==> config.mk <==
export PLATFORM = ihp-sg13g2
export DESIGN_NAME = usb_mem_arb_flat
export DESIGN_NICKNAME = d
export VERILOG_FILES = /design/src/rtl/usb_mem_pkg.sv /design/src/rtl/usb_mem_arb_if.sv /design/src/rtl/usb_mem_starve_cnt.sv /design/src/rtl/usb_mem_arb.sv /design/src/flat_wrapper.sv
export SDC_FILE = /design/constraint.sdc
export NUM_CORES = 1
export LEC_CHECK = 0
export CAP_MARGIN = 20
export CORE_ASPECT_RATIO = 1.1
export CORE_MARGIN = 20
export CORE_UTILIZATION = 54
export CTS_CLUSTER_DIAMETER = 30
export DETAILED_ROUTE_END_ITERATION = 10
export DONT_BUFFER_PORTS = 1
export HOLD_SLACK_MARGIN = 0.08
export PLACE_DENSITY_LB_ADDON = 0.05
export SETUP_SLACK_MARGIN = 0.1
export SLEW_MARGIN = 20
export SYNTH_ARGS = -nofsm -noshare
export SYNTH_HDL_FRONTEND = slang
export SYNTH_SLANG_ARGS = --single-unit
==> constraint.sdc <==
create_clock -name clk -period 0.9 [get_ports clk]
set_input_delay 0.09 -clock clk [delete_from_list [all_inputs] [get_ports clk]]
set_output_delay 0.09 -clock clk [all_outputs]
set_load 0.05 [all_outputs]
==> src/rtl/usb_mem_pkg.sv <==
`default_nettype none
// ---------------------------------------------------------------------------
// usb_mem_pkg : shared defaults and Wishbone-port state encoding for usb_mem_arb
// Revision    : 1.0
// ---------------------------------------------------------------------------
package usb_mem_pkg;

  localparam int AW_DEF         = 15;
  localparam int DW_DEF         = 32;
  localparam int STARVE_LIM_DEF = 8;

  typedef enum logic [2:0] {
    W_IDLE   = 3'd0,
    W_PEND   = 3'd1,
    W_RDWAIT = 3'd2,
    W_ACK    = 3'd3,
    W_TURN   = 3'd4
  } w_state_e;

  function automatic int cnt_w(input int lim);
    return (lim < 1) ? 1 : $clog2(lim + 1);
  endfunction

endpackage
`default_nettype wire

==> src/rtl/usb_mem_arb_if.sv <==
`default_nettype none
// ---------------------------------------------------------------------------
// usb_mem_arb_if : USB-engine, Wishbone and SRAM-side buses of the arbiter
// Revision       : 1.0
// ---------------------------------------------------------------------------
interface usb_mem_arb_if
  import usb_mem_pkg::*;
#(
  parameter int AW = AW_DEF,
  parameter int DW = DW_DEF
);

  logic          m_req;
  logic          m_we;
  logic [AW-1:0] m_adr;
  logic [DW-1:0] m_dout;
  logic          m_ack;
  logic [DW-1:0] m_din;

  logic          w_req;
  logic          w_we;
  logic [AW-1:0] w_adr;
  logic [DW-1:0] w_dout;
  logic          w_ack;
  logic [DW-1:0] w_din;

  logic [AW-1:0] sram_adr;
  logic [DW-1:0] sram_dout;
  logic [DW-1:0] sram_din;
  logic          sram_re;
  logic          sram_we;

  modport slave (
    input  m_req, m_we, m_adr, m_dout,
    output m_ack, m_din,
    input  w_req, w_we, w_adr, w_dout,
    output w_ack, w_din,
    output sram_adr, sram_dout, sram_re, sram_we,
    input  sram_din
  );

  modport master (
    output m_req, m_we, m_adr, m_dout,
    input  m_ack, m_din,
    output w_req, w_we, w_adr, w_dout,
    input  w_ack, w_din,
    input  sram_adr, sram_dout, sram_re, sram_we,
    output sram_din
  );

endinterface
`default_nettype wire

==> src/rtl/usb_mem_starve_cnt.sv <==
`default_nettype none
// ---------------------------------------------------------------------------
// usb_mem_starve_cnt : saturating W wait counter, force_o once LIM is reached
// Revision           : 1.0
// ---------------------------------------------------------------------------
module usb_mem_starve_cnt
  import usb_mem_pkg::*;
#(
  parameter int LIM = STARVE_LIM_DEF
) (
  input  logic clk,
  input  logic rst_n,
  input  logic wait_i,
  input  logic clr_i,
  output logic force_o
);

  localparam int CW = cnt_w(LIM);

  logic [CW-1:0] cnt_q;
  logic [CW-1:0] cnt_d;

  always_comb begin
    cnt_d = cnt_q;
    if (clr_i) begin
      cnt_d = '0;
    end else if (wait_i && (cnt_q != CW'(LIM))) begin
      cnt_d = cnt_q + CW'(1);
    end
  end

  always_ff @(posedge clk or negedge rst_n) begin
    if (!rst_n) begin
      cnt_q <= '0;
    end else begin
      cnt_q <= cnt_d;
    end
  end

  assign force_o = (cnt_q == CW'(LIM));

endmodule
`default_nettype wire

==> src/rtl/usb_mem_arb.sv <==
`default_nettype none
// ---------------------------------------------------------------------------
// usb_mem_arb : SRAM arbiter, USB engine (high prio) vs Wishbone (low prio).
// Revision    : 1.0   Optional W starvation guard: USB_MEM_ARB_FAIR_EN
// ---------------------------------------------------------------------------
module usb_mem_arb
  import usb_mem_pkg::*;
#(
  parameter int AW         = AW_DEF,
  parameter int DW         = DW_DEF,
  parameter int STARVE_LIM = STARVE_LIM_DEF
) (
  input  logic          clk,
  input  logic          rst_n,
  usb_mem_arb_if.slave  bus
);

  w_state_e      state_q;
  w_state_e      state_d;
  logic [DW-1:0] w_din_q;
  logic [DW-1:0] w_din_d;

  logic          w_force;
  logic          w_pend;
  logic          m_issue;
  logic          w_issue;

  logic [AW-1:0] adr_mux;
  logic [DW-1:0] dout_mux;
  logic          re_mux;
  logic          we_mux;

  assign w_pend  = (state_q == W_PEND);
  assign m_issue = bus.m_req && !w_force;
  assign w_issue = w_pend && !m_issue;

`ifdef USB_MEM_ARB_FAIR_EN
  logic starve_force;

  usb_mem_starve_cnt #(
    .LIM     (STARVE_LIM)
  ) u_starve_cnt (
    .clk     (clk),
    .rst_n   (rst_n),
    .wait_i  (w_pend && !w_issue),
    .clr_i   (w_issue),
    .force_o (starve_force)
  );

  assign w_force = starve_force && w_pend;
`else
  // Without the fairness guard the limit has no effect; this is constant 0.
  assign w_force = (STARVE_LIM < 0);
`endif

  always_comb begin
    adr_mux   = '0;
    dout_mux  = '0;
    re_mux    = 1'b0;
    we_mux    = 1'b0;
    bus.m_ack = 1'b0;
    if (m_issue) begin
      bus.m_ack = 1'b1;
      adr_mux   = bus.m_adr;
      dout_mux  = bus.m_dout;
      we_mux    = bus.m_we;
      re_mux    = !bus.m_we;
    end else if (w_issue) begin
      adr_mux   = bus.w_adr;
      dout_mux  = bus.w_dout;
      we_mux    = bus.w_we;
      re_mux    = !bus.w_we;
    end
  end

  assign bus.sram_adr  = adr_mux;
  assign bus.sram_dout = dout_mux;
  assign bus.sram_re   = re_mux;
  assign bus.sram_we   = we_mux;

  // No read latch: the SRAM zeroes its output when idle.
  assign bus.m_din = bus.sram_din;

  always_comb begin
    state_d = state_q;
    w_din_d = w_din_q;
    case (state_q)
      W_IDLE: begin
        if (bus.w_req) state_d = W_PEND;
      end
      W_PEND: begin
        if (w_issue) state_d = bus.w_we ? W_ACK : W_RDWAIT;
      end
      W_RDWAIT: begin
        w_din_d = bus.sram_din;
        state_d = W_ACK;
      end
      W_ACK:   state_d = W_TURN;
      // Turnaround ignores w_req so a late-dropped request is not re-issued.
      W_TURN:  state_d = W_IDLE;
      default: state_d = W_IDLE;
    endcase
  end

  always_ff @(posedge clk or negedge rst_n) begin
    if (!rst_n) begin
      state_q <= W_IDLE;
      w_din_q <= '0;
    end else begin
      state_q <= state_d;
      w_din_q <= w_din_d;
    end
  end

  assign bus.w_ack = (state_q == W_ACK);
  assign bus.w_din = w_din_q;

endmodule
`default_nettype wire

==> src/flat_wrapper.sv <==
// flat-port wrapper written by rule: the top's interface ports become plain ports
module usb_mem_arb_flat import usb_mem_pkg::*;
#(
  parameter int AW         = AW_DEF,
  parameter int DW         = DW_DEF,
  parameter int STARVE_LIM = STARVE_LIM_DEF
)
  (clk, rst_n, bus_m_req, bus_m_we, bus_m_adr, bus_m_dout, bus_m_ack, bus_m_din, bus_w_req, bus_w_we, bus_w_adr, bus_w_dout, bus_w_ack, bus_w_din, bus_sram_adr, bus_sram_dout, bus_sram_re, bus_sram_we, bus_sram_din);
  usb_mem_arb_if #(.AW(AW), .DW(DW)) bus_i ();
  input  logic clk;
  input  logic rst_n;
  input wire logic [$bits(bus_i.m_req)-1:0] bus_m_req;
  input wire logic [$bits(bus_i.m_we)-1:0] bus_m_we;
  input wire logic [$bits(bus_i.m_adr)-1:0] bus_m_adr;
  input wire logic [$bits(bus_i.m_dout)-1:0] bus_m_dout;
  output wire logic [$bits(bus_i.m_ack)-1:0] bus_m_ack;
  output wire logic [$bits(bus_i.m_din)-1:0] bus_m_din;
  input wire logic [$bits(bus_i.w_req)-1:0] bus_w_req;
  input wire logic [$bits(bus_i.w_we)-1:0] bus_w_we;
  input wire logic [$bits(bus_i.w_adr)-1:0] bus_w_adr;
  input wire logic [$bits(bus_i.w_dout)-1:0] bus_w_dout;
  output wire logic [$bits(bus_i.w_ack)-1:0] bus_w_ack;
  output wire logic [$bits(bus_i.w_din)-1:0] bus_w_din;
  output wire logic [$bits(bus_i.sram_adr)-1:0] bus_sram_adr;
  output wire logic [$bits(bus_i.sram_dout)-1:0] bus_sram_dout;
  output wire logic [$bits(bus_i.sram_re)-1:0] bus_sram_re;
  output wire logic [$bits(bus_i.sram_we)-1:0] bus_sram_we;
  input wire logic [$bits(bus_i.sram_din)-1:0] bus_sram_din;
  assign bus_i.m_req = bus_m_req;
  assign bus_i.m_we = bus_m_we;
  assign bus_i.m_adr = bus_m_adr;
  assign bus_i.m_dout = bus_m_dout;
  assign bus_m_ack = bus_i.m_ack;
  assign bus_m_din = bus_i.m_din;
  assign bus_i.w_req = bus_w_req;
  assign bus_i.w_we = bus_w_we;
  assign bus_i.w_adr = bus_w_adr;
  assign bus_i.w_dout = bus_w_dout;
  assign bus_w_ack = bus_i.w_ack;
  assign bus_w_din = bus_i.w_din;
  assign bus_sram_adr = bus_i.sram_adr;
  assign bus_sram_dout = bus_i.sram_dout;
  assign bus_sram_re = bus_i.sram_re;
  assign bus_sram_we = bus_i.sram_we;
  assign bus_i.sram_din = bus_sram_din;
  usb_mem_arb #(.AW(AW), .DW(DW), .STARVE_LIM(STARVE_LIM)) u_core (.clk(clk), .rst_n(rst_n), .bus(bus_i));
endmodule
-- Yosys cells after proc, flatten, opt, wreduce, memory -nomap -nowiden
Index checks and enable logic that the tools add are counted.
- word-level logic and storage cells: 26
- flip-flop bits (word level): 35
- output and inout bits: 115
- reduce and logical (&&, ||, !) cells: 6
- multiplexer cells: 13
- equal/unequal tests: 5
- operator list (cell ; count):
    $mux W32 ; 2
    $mux W15 ; 2
    $pmux W3 S4 ; 1
    $eq A3 B2 Y1 const B ; 2
    $mux W1 ; 6
    $mux W3 ; 2
    $ne A2 B2 Y1 const B ; 2
    $eq A3 B1 Y1 const B ; 1
    $logic_not A1 Y1 ; 3
    $logic_not A3 Y1 ; 1
    $reduce_and A2 Y1 ; 1
    $logic_and A1 B1 Y1 ; 1

-- Depth between registers and ports, before layout
Gate-level depths: netlist of run 1.
- depth after elaboration: 4
- gate-level depth with buffers: 6
- depth with buffers taken out: 3

-- Worst setup path before layout of run 1
Ideal clock, no wire load.
- path type: reg2out
- start point: register u_core.state_q[0]
- end point: output bus_sram_dout[21]
- slack: -0.186 ns
- stages on the path, launching flop included: 7
- data required time: 0.810 ns
- data arrival time: 0.996 ns
- cell sequence: dfrbpq_1 -> nor2b_2 -> nand2b_2 -> buf_4 -> buf_8 -> buf_8 -> o21ai_1
- word-level cells in the longest chain between the ends: 4
- RTL lines (item ; line ; RTL):
    start, declared ; usb_mem_arb.sv:18 ; w_state_e state_q;
    start signal, assigned ; usb_mem_arb.sv:110 ; state_q <= state_d;
    $eq A3 B1 Y1 ; usb_mem_arb.sv:33 ; assign w_pend = (state_q == W_PEND);
    $logic_and A1 B1 Y1 ; usb_mem_arb.sv:35 ; assign w_issue = w_pend && !m_issue;
    $mux W32 ; usb_mem_arb.sv:68 ; end else if (w_issue) begin
    $mux W32 ; usb_mem_arb.sv:62 ; if (m_issue) begin
    end, declared ; flat_wrapper.sv:25 ; output wire logic [$bits(bus_i.sram_dout)-1:0] bus_sram_dout;
No other way between the ends.

-- Worst setup path in the final report of run 1
- start point: register u_core.state_q[0]
- end point: output bus_sram_adr[8]
- word-level cells in the longest chain between the ends: 4
- RTL lines (item ; line ; RTL):
    $eq A3 B1 Y1 ; usb_mem_arb.sv:33 ;
    $logic_and A1 B1 Y1 ; usb_mem_arb.sv:35 ;
    $mux W15 ; usb_mem_arb.sv:68 ;
    $mux W15 ; usb_mem_arb.sv:62 ;
    end, declared ; flat_wrapper.sv:24 ; output wire logic [$bits(bus_i.sram_adr)-1:0] bus_sram_adr;
No other way between the ends.

==> reports/results.ini, run 1 <==
[clock_network]
cts_buffers=9
htree_levels=3
clkLatencyLatePin_ps=210
cts-root-buf=buf_4
cts.sinks=35
cts_hold_buf=34
cts_tree=built
clk_pin_slew_worst_paths_ps=40
clock_path_buffers=2

[placement]
port_buffers=0
dp_hpwl_um=10800
dp.cells=328
place_congestion=0.664

[power]
power_density_nw_per_um2=1590
p_sw_mw=3.92
power_frac_comb=0.579
p_int_mw=6.24
clockPowerShare=0.076
switching_share=0.386
seqPwrFrac=0.344
p_leak_nw=140
ir_drop_mv=9.88

[sta]
finalHoldViolations=35
setup_viol=81
worst_slew_pin_slew_ps=244
whs_ps=-29.3
rsz0062_at_grt=yes
slew_viol_final=0
period_share=1.36
layout_setup_ws_ps=-323
fmax_ghz=0.818
drv_fanout=0
clock_skew_ps=2.47
relSlewSlack=0.903
fin_crit_ps=1220

[die]
ioPinCount=247
core_area_sq_um=7220
die_area_sq_um=16300
dieWidth_um=124
chipHeight_um=132
rows=23
initial_core_util=0.576
tap_cells=0

[worst_setup_path]
critPathKind=reg -> out
critPathLaunchType=flip-flop
worstRegToRegCells=6
reg2reg_to=u_core.bus.w_din[8]$_DFFE_PN0P_
crit_end=bus_sram_adr[8]
ff2ff_setup_slack_ps=-130
required_ps=810
r2r_start=u_core.state_q[0]$_DFFE_PN0P_
worstSetupStartpoint=u_core.state_q[0]$_DFFE_PN0P_
end_kind=output port
critPathMaxFanout=8
arrival_ps=1130

[finish]
drive_gt1_frac=0.227
diodes=0
area_growth_pct=53.7
layoutNonFillerInstCount=387
fin_nets=516
fin_util=0.885

[route]
wl_metal4_um=231
drt_iter0_markers=172
route.metal3.wl_um=6020
ant_nets=0
vias=2311
drt-metal2-wl_um=8240
wl_per_cell_um=37.5
drt_wl_total_um=14500
via_per_inst=5.97
drc=0
topRoutingLayerUsed=Metal5
firstDrtPassIters=4

[yosys]
syn-cell-area_sq_um=4160
synthDistinctLibCells=18
syn_inst=280
yosysSeqAreaShare=0.412
synth-seq-cells=35
syn_nets=412
yosys_warnings=1
post_synth.cell_area_avg_sq_um=14.9

[global_route]
grt_usage=0.116
antenna_found_initial=0
grt_first_pass_wirelength_um=20100
grt_overflow_total=0
grt_max_degree=101
grt_pass1_vias=2256

[hold_path]
worstHoldPathType=in -> async

[flow_run]
drv_cap=0

[status]
violations=hold timing, setup timing
status=finished with violations

==> critical path: stages, from the launching register on <==
cell and delay (ps):
dfrbpq_2 200, nor2b_2 140, nand2b_2 100, buf_8 110, buf_16 80, o21ai_1 150
buf_8 140
==> sequential cells by signal (all words and copies together), names as in the netlist <==
register / flops
u_core.state_q: 3
u_core.bus.w_din: 32
==> power by group through the flow <==
stage	registers (mW)	clock network (mW)	logic [mW]
after floorplan	4.59	0	2.25
after global routing	3.53	0.826	6.10
final	3.50	0.774	5.89
after global placement	3.41	0	4.88
after detailed placement	3.44	0	5.01
after CTS	3.44	0.746	5.51
==> timing repair <==
| item | 4_1_cts | 5_1_grt |
|---|---|---|
| setup endpoints to repair | 81 | 84 |
| gates resized for setup | 18 | 9 |
| setup buffers | 6 | 5 |
| pin swaps | 6 | 10 |
| endpoints found under the hold margin | 69 | 35 |
| gates cloned | 0 | 0 |
==> cell type report <==
cell class                      instances  area (sq um)
Clock buffer                            9           131
Fill cell                             205           827
Multi-Input combinational cell        191          1960
Sequential cell                        35          1720
Clock inverter                          5          27.2
Timing Repair Buffer                  146          2550
Inverter                                1          5.44
==> metrics by stage <==
stage | total power, mW | area (sq um) | setup WS [ps] | hold slack [ps] | setup TNS (ps)
after floorplan | 6.84 | 4160 | -178 | 187 | -6910
after global placement | 8.29 | 5360 | -17.4 | 180 | -17.4
after detailed placement | 8.46 | 5360 | -81.7 | 180 | -2150
after CTS | 9.70 | 6250 | -274 | -25.1 | -13810
after global routing | 10.5 | 6390 | -381 | -33.6 | -21520
final | 10.2 | 6390 | -323 | -29.3 | -17310
==> worst min-delay path by stage <==
stage                                             to  depth (start not counted)              from
finish              u_core.bus.w_din[11]$_DFFE_PN0P_                          0             rst_n
global route        u_core.bus.w_din[11]$_DFFE_PN0P_                          0             rst_n
CTS                 u_core.bus.w_din[31]$_DFFE_PN0P_                          0             rst_n
detailed placement                     bus_m_din[10]                          0  bus_sram_din[10]
global placement                       bus_m_din[22]                          0  bus_sram_din[22]
floorplan            u_core.bus.w_din[0]$_DFFE_PN0P_                          0             rst_n
==> cell families after synthesis <==
group                  synth area share
flip-flops                        0.412
multiplexers                      0.140
AND/OR/NAND/NOR                   0.216
AO/OA/AOI/OAI                     0.113
buffers and inverters             0.118
==> metal layers <==
metal,vias to the layer above,track usage
Metal5,-,0
Metal4,2,0.00260
Metal3,52,0.168
Metal2,1135,0.313
Metal1,1122,-
==> Yosys cell counts <==
master | number | area [sq um]
nand2b_1 | 50 | 454
o21ai_1 | 50 | 454
nand2_1 | 49 | 356
buf_1 | 41 | 298
dfrbpq_1 | 35 | 1710
mux2_1 | 30 | 544
buf_2 | 6 | 54.4
buf_8 | 5 | 118
a21oi_1 | 2 | 18.1
and2_1 | 2 | 18.1
mux2_2 | 2 | 39.9
nand2b_2 | 2 | 29.0
buf_4 | 1 | 14.5
inv_1 | 1 | 5.44
nor2_2 | 1 | 10.9
nor2b_1 | 1 | 9.07
nor2b_2 | 1 | 12.7
or2_1 | 1 | 9.07
==> placed cells by master (no fill, tap or decap), drive strengths merged <==
| cell | netlist | layout |
|---|---|---|
| o21ai | 50 | 50 |
| or2 | 1 | 1 |
| nor2b | 2 | 2 |
| nand2 | 49 | 49 |
| inv | 1 | 6 |
| nor2 | 1 | 1 |
| buf | 53 | 121 |
| mux2 | 32 | 32 |
| dlygate4sd3 | 0 | 34 |
| nand2b | 52 | 52 |
| a21oi | 2 | 2 |
| and2 | 2 | 2 |
| dfrbpq | 35 | 35 |
Note: power is estimated with default switching activity, not from simulation.
==> run 2: changes to the inputs <==
Settings changed: CORE_ASPECT_RATIO 1.1 to 0.5.
==> reports/results.ini, run 2 (synthesis gave the netlist of run 1 again) <==
[status]
status=finished with violations  ; unchanged
violations=hold timing, setup timing  ; unchanged

[clock_network]
clk_pin_slew_worst_paths_ps=50  ; was 40 ps
cts_hold_buf=34  ; unchanged
cts_buffers=9  ; unchanged
cts_tree=built  ; unchanged
clkLatencyLatePin_ps=230  ; was 210 ps
cts.sinks=35  ; unchanged
htree_levels=3  ; unchanged
cts-root-buf=buf_4  ; unchanged
clock_path_buffers=2  ; unchanged

[route]
via_per_inst=6.18  ; was 5.97
drc=0  ; unchanged
route.metal3.wl_um=7600  ; was 6020 um
drt_wl_total_um=16700  ; was 14500 um
wl_metal4_um=543  ; was 231 um
vias=2428  ; was 2311
topRoutingLayerUsed=Metal4  ; was Metal5
drt-metal2-wl_um=8530  ; was 8240 um
wl_per_cell_um=42.4  ; was 37.5 um
ant_nets=0  ; unchanged
firstDrtPassIters=4  ; unchanged
drt_iter0_markers=243  ; was 172

[global_route]
grt_overflow_total=0  ; unchanged
grt_first_pass_wirelength_um=21100  ; was 20100 um
grt_max_degree=101  ; unchanged
grt_pass1_vias=2348  ; was 2256
antenna_found_initial=0  ; unchanged
grt_usage=0.118  ; was 0.116

[worst_setup_path]
critPathMaxFanout=7  ; was 8
worstSetupStartpoint=u_core.state_q[0]$_DFFE_PN0P_  ; unchanged
required_ps=810  ; about the same
critPathLaunchType=flip-flop  ; unchanged
arrival_ps=1130  ; about the same
crit_path_cell_trace=nor2b_2 -> nand2b_2 -> buf_1 -> buf_4 -> o21ai_1 -> buf_8  ; was nor2b_2 -> nand2b_2 -> buf_8 -> buf_16 -> o21ai_1 -> buf_8
reg2reg_to=u_core.bus.w_din[6]$_DFFE_PN0P_  ; was u_core.bus.w_din[8]$_DFFE_PN0P_
slowest_delay_ps=200  ; about the same
critical-path-slowest-cell=dfrbpq_2  ; unchanged
critPathKind=reg -> out  ; unchanged
end_kind=output port  ; unchanged
r2r_start=u_core.state_q[0]$_DFFE_PN0P_  ; unchanged
worstRegToRegCells=7  ; was 6
ff2ff_setup_slack_ps=-240  ; was -130 ps

[die]
rows=15  ; was 23
ioPinCount=247  ; unchanged
dieWidth_um=164  ; was 124 um
core_area_sq_um=7020  ; was 7220 sq um
die_area_sq_um=16700  ; was 16300 sq um
tap_cells=0  ; unchanged
chipHeight_um=102  ; was 132 um
initial_core_util=0.592  ; was 0.576

[sta]
drv_fanout=0  ; unchanged
rsz0062_at_grt=yes  ; unchanged
fin_crit_ps=1220  ; about the same
fmax_ghz=0.817  ; was 0.818 GHz
relSlewSlack=0.895  ; was 0.903
finalHoldViolations=35  ; unchanged
whs_ps=-39.9  ; was -29.3 ps
slew_viol_final=0  ; unchanged
layout_setup_ws_ps=-324  ; was -323 ps
worst_slew_pin_slew_ps=263  ; was 244 ps
setup_viol=85  ; was 81
clock_skew_ps=9.81  ; was 2.47 ps
period_share=1.36  ; about the same

[power]
power_density_nw_per_um2=1590  ; about the same
seqPwrFrac=0.346  ; was 0.344
switching_share=0.405  ; was 0.386
p_int_mw=6.05  ; was 6.24 mW
power_frac_comb=0.573  ; was 0.579
clockPowerShare=0.081  ; was 0.076
p_leak_nw=133  ; was 140 nW
ir_drop_mv=42.5  ; was 9.88 mV
p_sw_mw=4.12  ; was 3.92 mW

[finish]
fin_util=0.910  ; was 0.885
area_growth_pct=53.7  ; about the same
finalInstanceArea_sq_um=6390  ; about the same
final_common_cell=buf_8  ; unchanged
fin_nets=522  ; was 516
largest_reg_flops=32  ; unchanged
diodes=0  ; unchanged
drive_gt1_frac=0.252  ; was 0.227
n_fill_cell=173  ; was 205
final_cell_mix=58 x buf_8, 50 x nand2b_1, 50 x o21ai_1  ; was 60 x buf_8, 50 x nand2b_1, 50 x o21ai_1

[placement]
dpl_cell_area_sq_um=5330  ; was 5360 sq um
dp_hpwl_um=11100  ; was 10800 um
place_congestion=0.697  ; was 0.664
port_buffers=0  ; unchanged

[flow_run]
drv_cap=0  ; unchanged

[hold_path]
worstHoldPathType=in -> async  ; unchanged

## run 2: final cells by class
type | count | area, sq um | area share
Timing Repair Buffer | 152 | 2540 | 0.397
Multi-Input combinational cell | 191 | 1970 | 0.309
Clock buffer | 9 | 131 | 0.0204
Sequential cell | 35 | 1720 | 0.269
Clock inverter | 5 | 27.2 | 0.00426
Inverter | 1 | 5.44 | 0.000852
## run 2: per-stage QoR
step | instances | total power [mW] | setup TNS [ps] | worst slack, ps
floorplan | 280 | 6.84 | -6910 | -178
global placement | 329 | 8.27 | -25.6 | -8.63
detailed placement | 329 | 8.37 | -296 | -47.3
CTS | 383 | 9.38 | -11940 | -267
global route | 393 | 10.5 | -24110 | -381
finish | 393 | 10.2 | -19380 | -324
## run 2: what timing repair did
| action | in CTS | in global routing |
|---|---|---|
| resized for setup | 7 | 28 |
| setup buffers | 6 | 10 |
| pin swaps | 3 | 4 |
| endpoints found under the hold margin | 69 | 35 |
| setup endpoints to repair | 77 | 88 |
## run 2: power groups by stage
stage	Clock [mW]	Combinational (mW)	Sequential, mW
after global routing	0.888	6.03	3.55
after global placement	0	4.87	3.40
after floorplan	0	2.25	4.59
after detailed placement	0	4.95	3.43
final	0.821	5.83	3.52
after CTS	0.755	5.22	3.41
## run 2: routing by layer
layer	vias to the layer above	GRT usage
Metal4	0	0.000804
Metal3	88	0.188
Metal5	-	0
Metal1	1130	-
Metal2	1210	0.294
## run 2: how the worst max path moves through the flow
stage                        end  slack (ps)
2_1_floorplan  bus_sram_dout[21]        -180
3_3_place_gp    bus_sram_dout[4]          -9
3_5_place_dp   bus_sram_dout[12]         -50
4_1_cts        bus_sram_dout[10]        -270
5_1_grt        bus_sram_dout[10]        -380
6_report       bus_sram_dout[14]        -320
## run 2: critical path: cells and delay by family, from the launching register on
kind | cells | cell delay [ps]
DFF | 1 | 200
AOI/OAI and AO/OA | 1 | 170
and+or+nand+nor | 2 | 190
buffers and inverters | 3 | 340
==> run 3: changes to the inputs <==
Settings changed: SETUP_SLACK_MARGIN 0.1 to 0.02, SLEW_MARGIN 20 to unset.
==> reports/results.ini, run 3 (synthesis gave the netlist of run 1 again) <==
[sta]
fmax_ghz=0.781  ; was 0.817 GHz
setup_viol=83  ; was 85
drv_fanout=1  ; was 0
worst_slew_pin_slew_ps=254  ; was 263 ps
finalHoldViolations=0  ; was 35
slew_viol_final=0  ; unchanged
fin_crit_ps=1280  ; was 1220 ps
relSlewSlack=0.899  ; was 0.895
rsz0062_at_grt=yes  ; unchanged
layout_setup_ws_ps=-381  ; was -324 ps
clock_skew_ps=9.79  ; was 9.81 ps
period_share=1.42  ; was 1.36

[clock_network]
cts.sinks=35  ; unchanged
clk_pin_slew_worst_paths_ps=50  ; about the same
cts-root-buf=buf_4  ; unchanged
clkLatencyLatePin_ps=220  ; was 230 ps
cts_tree=built  ; unchanged
htree_levels=3  ; unchanged
clock_path_buffers=2  ; unchanged
cts_buffers=9  ; unchanged

[die]
chipHeight_um=102  ; unchanged
core_area_sq_um=7020  ; unchanged
ioPinCount=247  ; unchanged
rows=15  ; unchanged
initial_core_util=0.592  ; unchanged
dieWidth_um=164  ; unchanged
tap_cells=0  ; unchanged
die_area_sq_um=16700  ; unchanged

[global_route]
grt_overflow_total=0  ; unchanged
use_metal2=0.302  ; was 0.294
grt_first_pass_wirelength_um=22000  ; was 21100 um
grt_usage=0.124  ; was 0.118
grt_pass1_vias=2405  ; was 2348
metal3_usage=0.190  ; was 0.188
use_metal4=0.0182  ; was 0.000804
grt_max_degree=101  ; unchanged
busiest_layer=Metal2  ; unchanged
antenna_found_initial=0  ; unchanged

[placement]
port_buffers=0  ; unchanged
dp_hpwl_um=10800  ; was 11100 um
place_congestion=0.707  ; was 0.697
dp.cells=332  ; was 329
dpl_cell_area_sq_um=5360  ; was 5330 sq um

[route]
vias=2549  ; was 2428
via_per_inst=6.49  ; was 6.18
ant_nets=0  ; unchanged
drt_wl_total_um=17600  ; was 16700 um
firstDrtPassIters=4  ; unchanged
wl_per_cell_um=44.9  ; was 42.4 um
drc=0  ; unchanged
drt_iter0_markers=226  ; was 243

[worst_setup_path]
critical-path-slowest-cell=dfrbpq_2  ; unchanged
ff2ff_setup_slack_ps=-210  ; was -240 ps
required_ps=810  ; about the same
r2r_start=u_core.state_q[0]$_DFFE_PN0P_  ; unchanged
crit_end=bus_sram_dout[13]  ; was bus_sram_dout[14]
critPathLaunchType=flip-flop  ; unchanged
critPathKind=reg -> out  ; unchanged
slowest_delay_ps=200  ; about the same
crit_top_cell=buf_8
crit_path_cell_trace=nor2b_2 -> nand2b_2 -> buf_8 -> buf_8 -> o21ai_1 -> buf_8  ; was nor2b_2 -> nand2b_2 -> buf_1 -> buf_4 -> o21ai_1 -> buf_8
arrival_ps=1190  ; was 1130 ps
worstSetupStartpoint=u_core.state_q[0]$_DFFE_PN0P_  ; unchanged
end_kind=output port  ; unchanged
worstRegToRegCells=7  ; unchanged
critPathMaxFanout=5  ; was 7
reg2reg_to=u_core.bus.w_din[18]$_DFFE_PN0P_  ; was u_core.bus.w_din[6]$_DFFE_PN0P_

[finish]
area_growth_pct=58.7  ; was 53.7%
layoutNonFillerInstCount=393  ; unchanged
final_common_cell=buf_8  ; unchanged
drive_gt1_frac=0.237  ; was 0.252
finalInstanceArea_sq_um=6600  ; was 6390 sq um
diodes=0  ; unchanged
fin_nets=522  ; unchanged
n_fill_cell=130  ; was 173
final_cell_mix=62 x buf_8, 50 x nand2b_1, 50 x o21ai_1  ; was 58 x buf_8, 50 x nand2b_1, 50 x o21ai_1
largest_reg_flops=32  ; unchanged

[hold_path]
hold_start=bus_w_we
min_path_cells=3
worstHoldPathType=in -> reg  ; was in -> async

[power]
power_density_nw_per_um2=1610  ; was 1590 nW/um^2
p_leak_nw=132  ; was 133 nW
ir_drop_mv=21.5  ; was 42.5 mV

[status]
status=finished with violations  ; unchanged
violations=fanout limit, setup timing  ; was hold timing, setup timing

[flow_run]
drv_cap=0  ; unchanged

==> run 3: changes by cell type in the layout (fill, tap and decap cells not counted) <==
cell           change
buf_2              -9
buf_16             +5
buf_4              -5
buf_1              +4
buf_8              +4
dlygate4sd3_1      +1
nand2_1            +1
nand2_2            -1
==> run 3: what timing repair did <==
| action | CTS | global route |
|---|---|---|
| endpoints found under the setup margin | 55 | 84 |
| setup buffers | 8 | 6 |
| gates cloned | 0 | 0 |
| resized for setup | 19 | 17 |
| hold buffers | 34 | 2 |
| pin swaps | 5 | 8 |
| endpoints found under the hold margin | 69 | 35 |
==> run 3: worst min path at each step <==
stage / end / slack (ps)
finish: u_core.state_q[0]$_DFFE_PN0P_ / 130
global route: u_core.state_q[0]$_DFFE_PN0P_ / 140
CTS: u_core.bus.w_din[6]$_DFFE_PN0P_ / -20
detailed placement: bus_m_din[6] / 180
global placement: bus_m_din[6] / 180
floorplan: u_core.bus.w_din[0]$_DFFE_PN0P_ / 190
==> run 3: layout make-up <==
| type | instances | area [sq um] | area share |
|---|---|---|---|
| clock inverter | 5 | 27.2 | 0.00412 |
| timing repair buffer | 152 | 2750 | 0.417 |
| clock buffer | 9 | 131 | 0.0198 |
| multi-input combinational | 191 | 1970 | 0.299 |
| sequential | 35 | 1720 | 0.260 |
| inverter | 1 | 5.44 | 0.000825 |
==> run 3: stage by stage <==
stage	hold slack (ps)	total power [mW]	TNS, ps	setup slack, ps	util
2_1_floorplan	187	6.84	-6910	-179	-
3_3_place_gp	180	8.31	-162	-18.2	0.763
3_5_place_dp	180	8.41	-855	-62.4	0.763
4_1_cts	-19.0	9.78	-12580	-282	0.903
5_1_grt	143	10.9	-23470	-436	0.940
6_report	132	10.7	-20530	-381	0.940
==> run 3: worst max-delay path: cells and delay by family (launching register included) <==
family,cells,cell delay [ps]
flip-flops,1,200
AND/OR/NAND/NOR,2,230
buffers and inverters,3,340
AO/OA/AOI/OAI,1,200
==> run 3: metal layers <==
layer | wire, um | part of all wire | up-vias
Metal4 | 1140 | 0.064 | 2
Metal5 | 7 | 0.00040 | -
Metal2 | 8510 | 0.48 | 1282
Metal3 | 7980 | 0.45 | 133
Metal1 | - | - | 1132
==> run 3: where the power goes <==
part	switching [mW]	internal, mW
Combinational	3.46	2.85
Sequential	0.345	3.18
Clock	0.441	0.385
Total	4.25	6.41
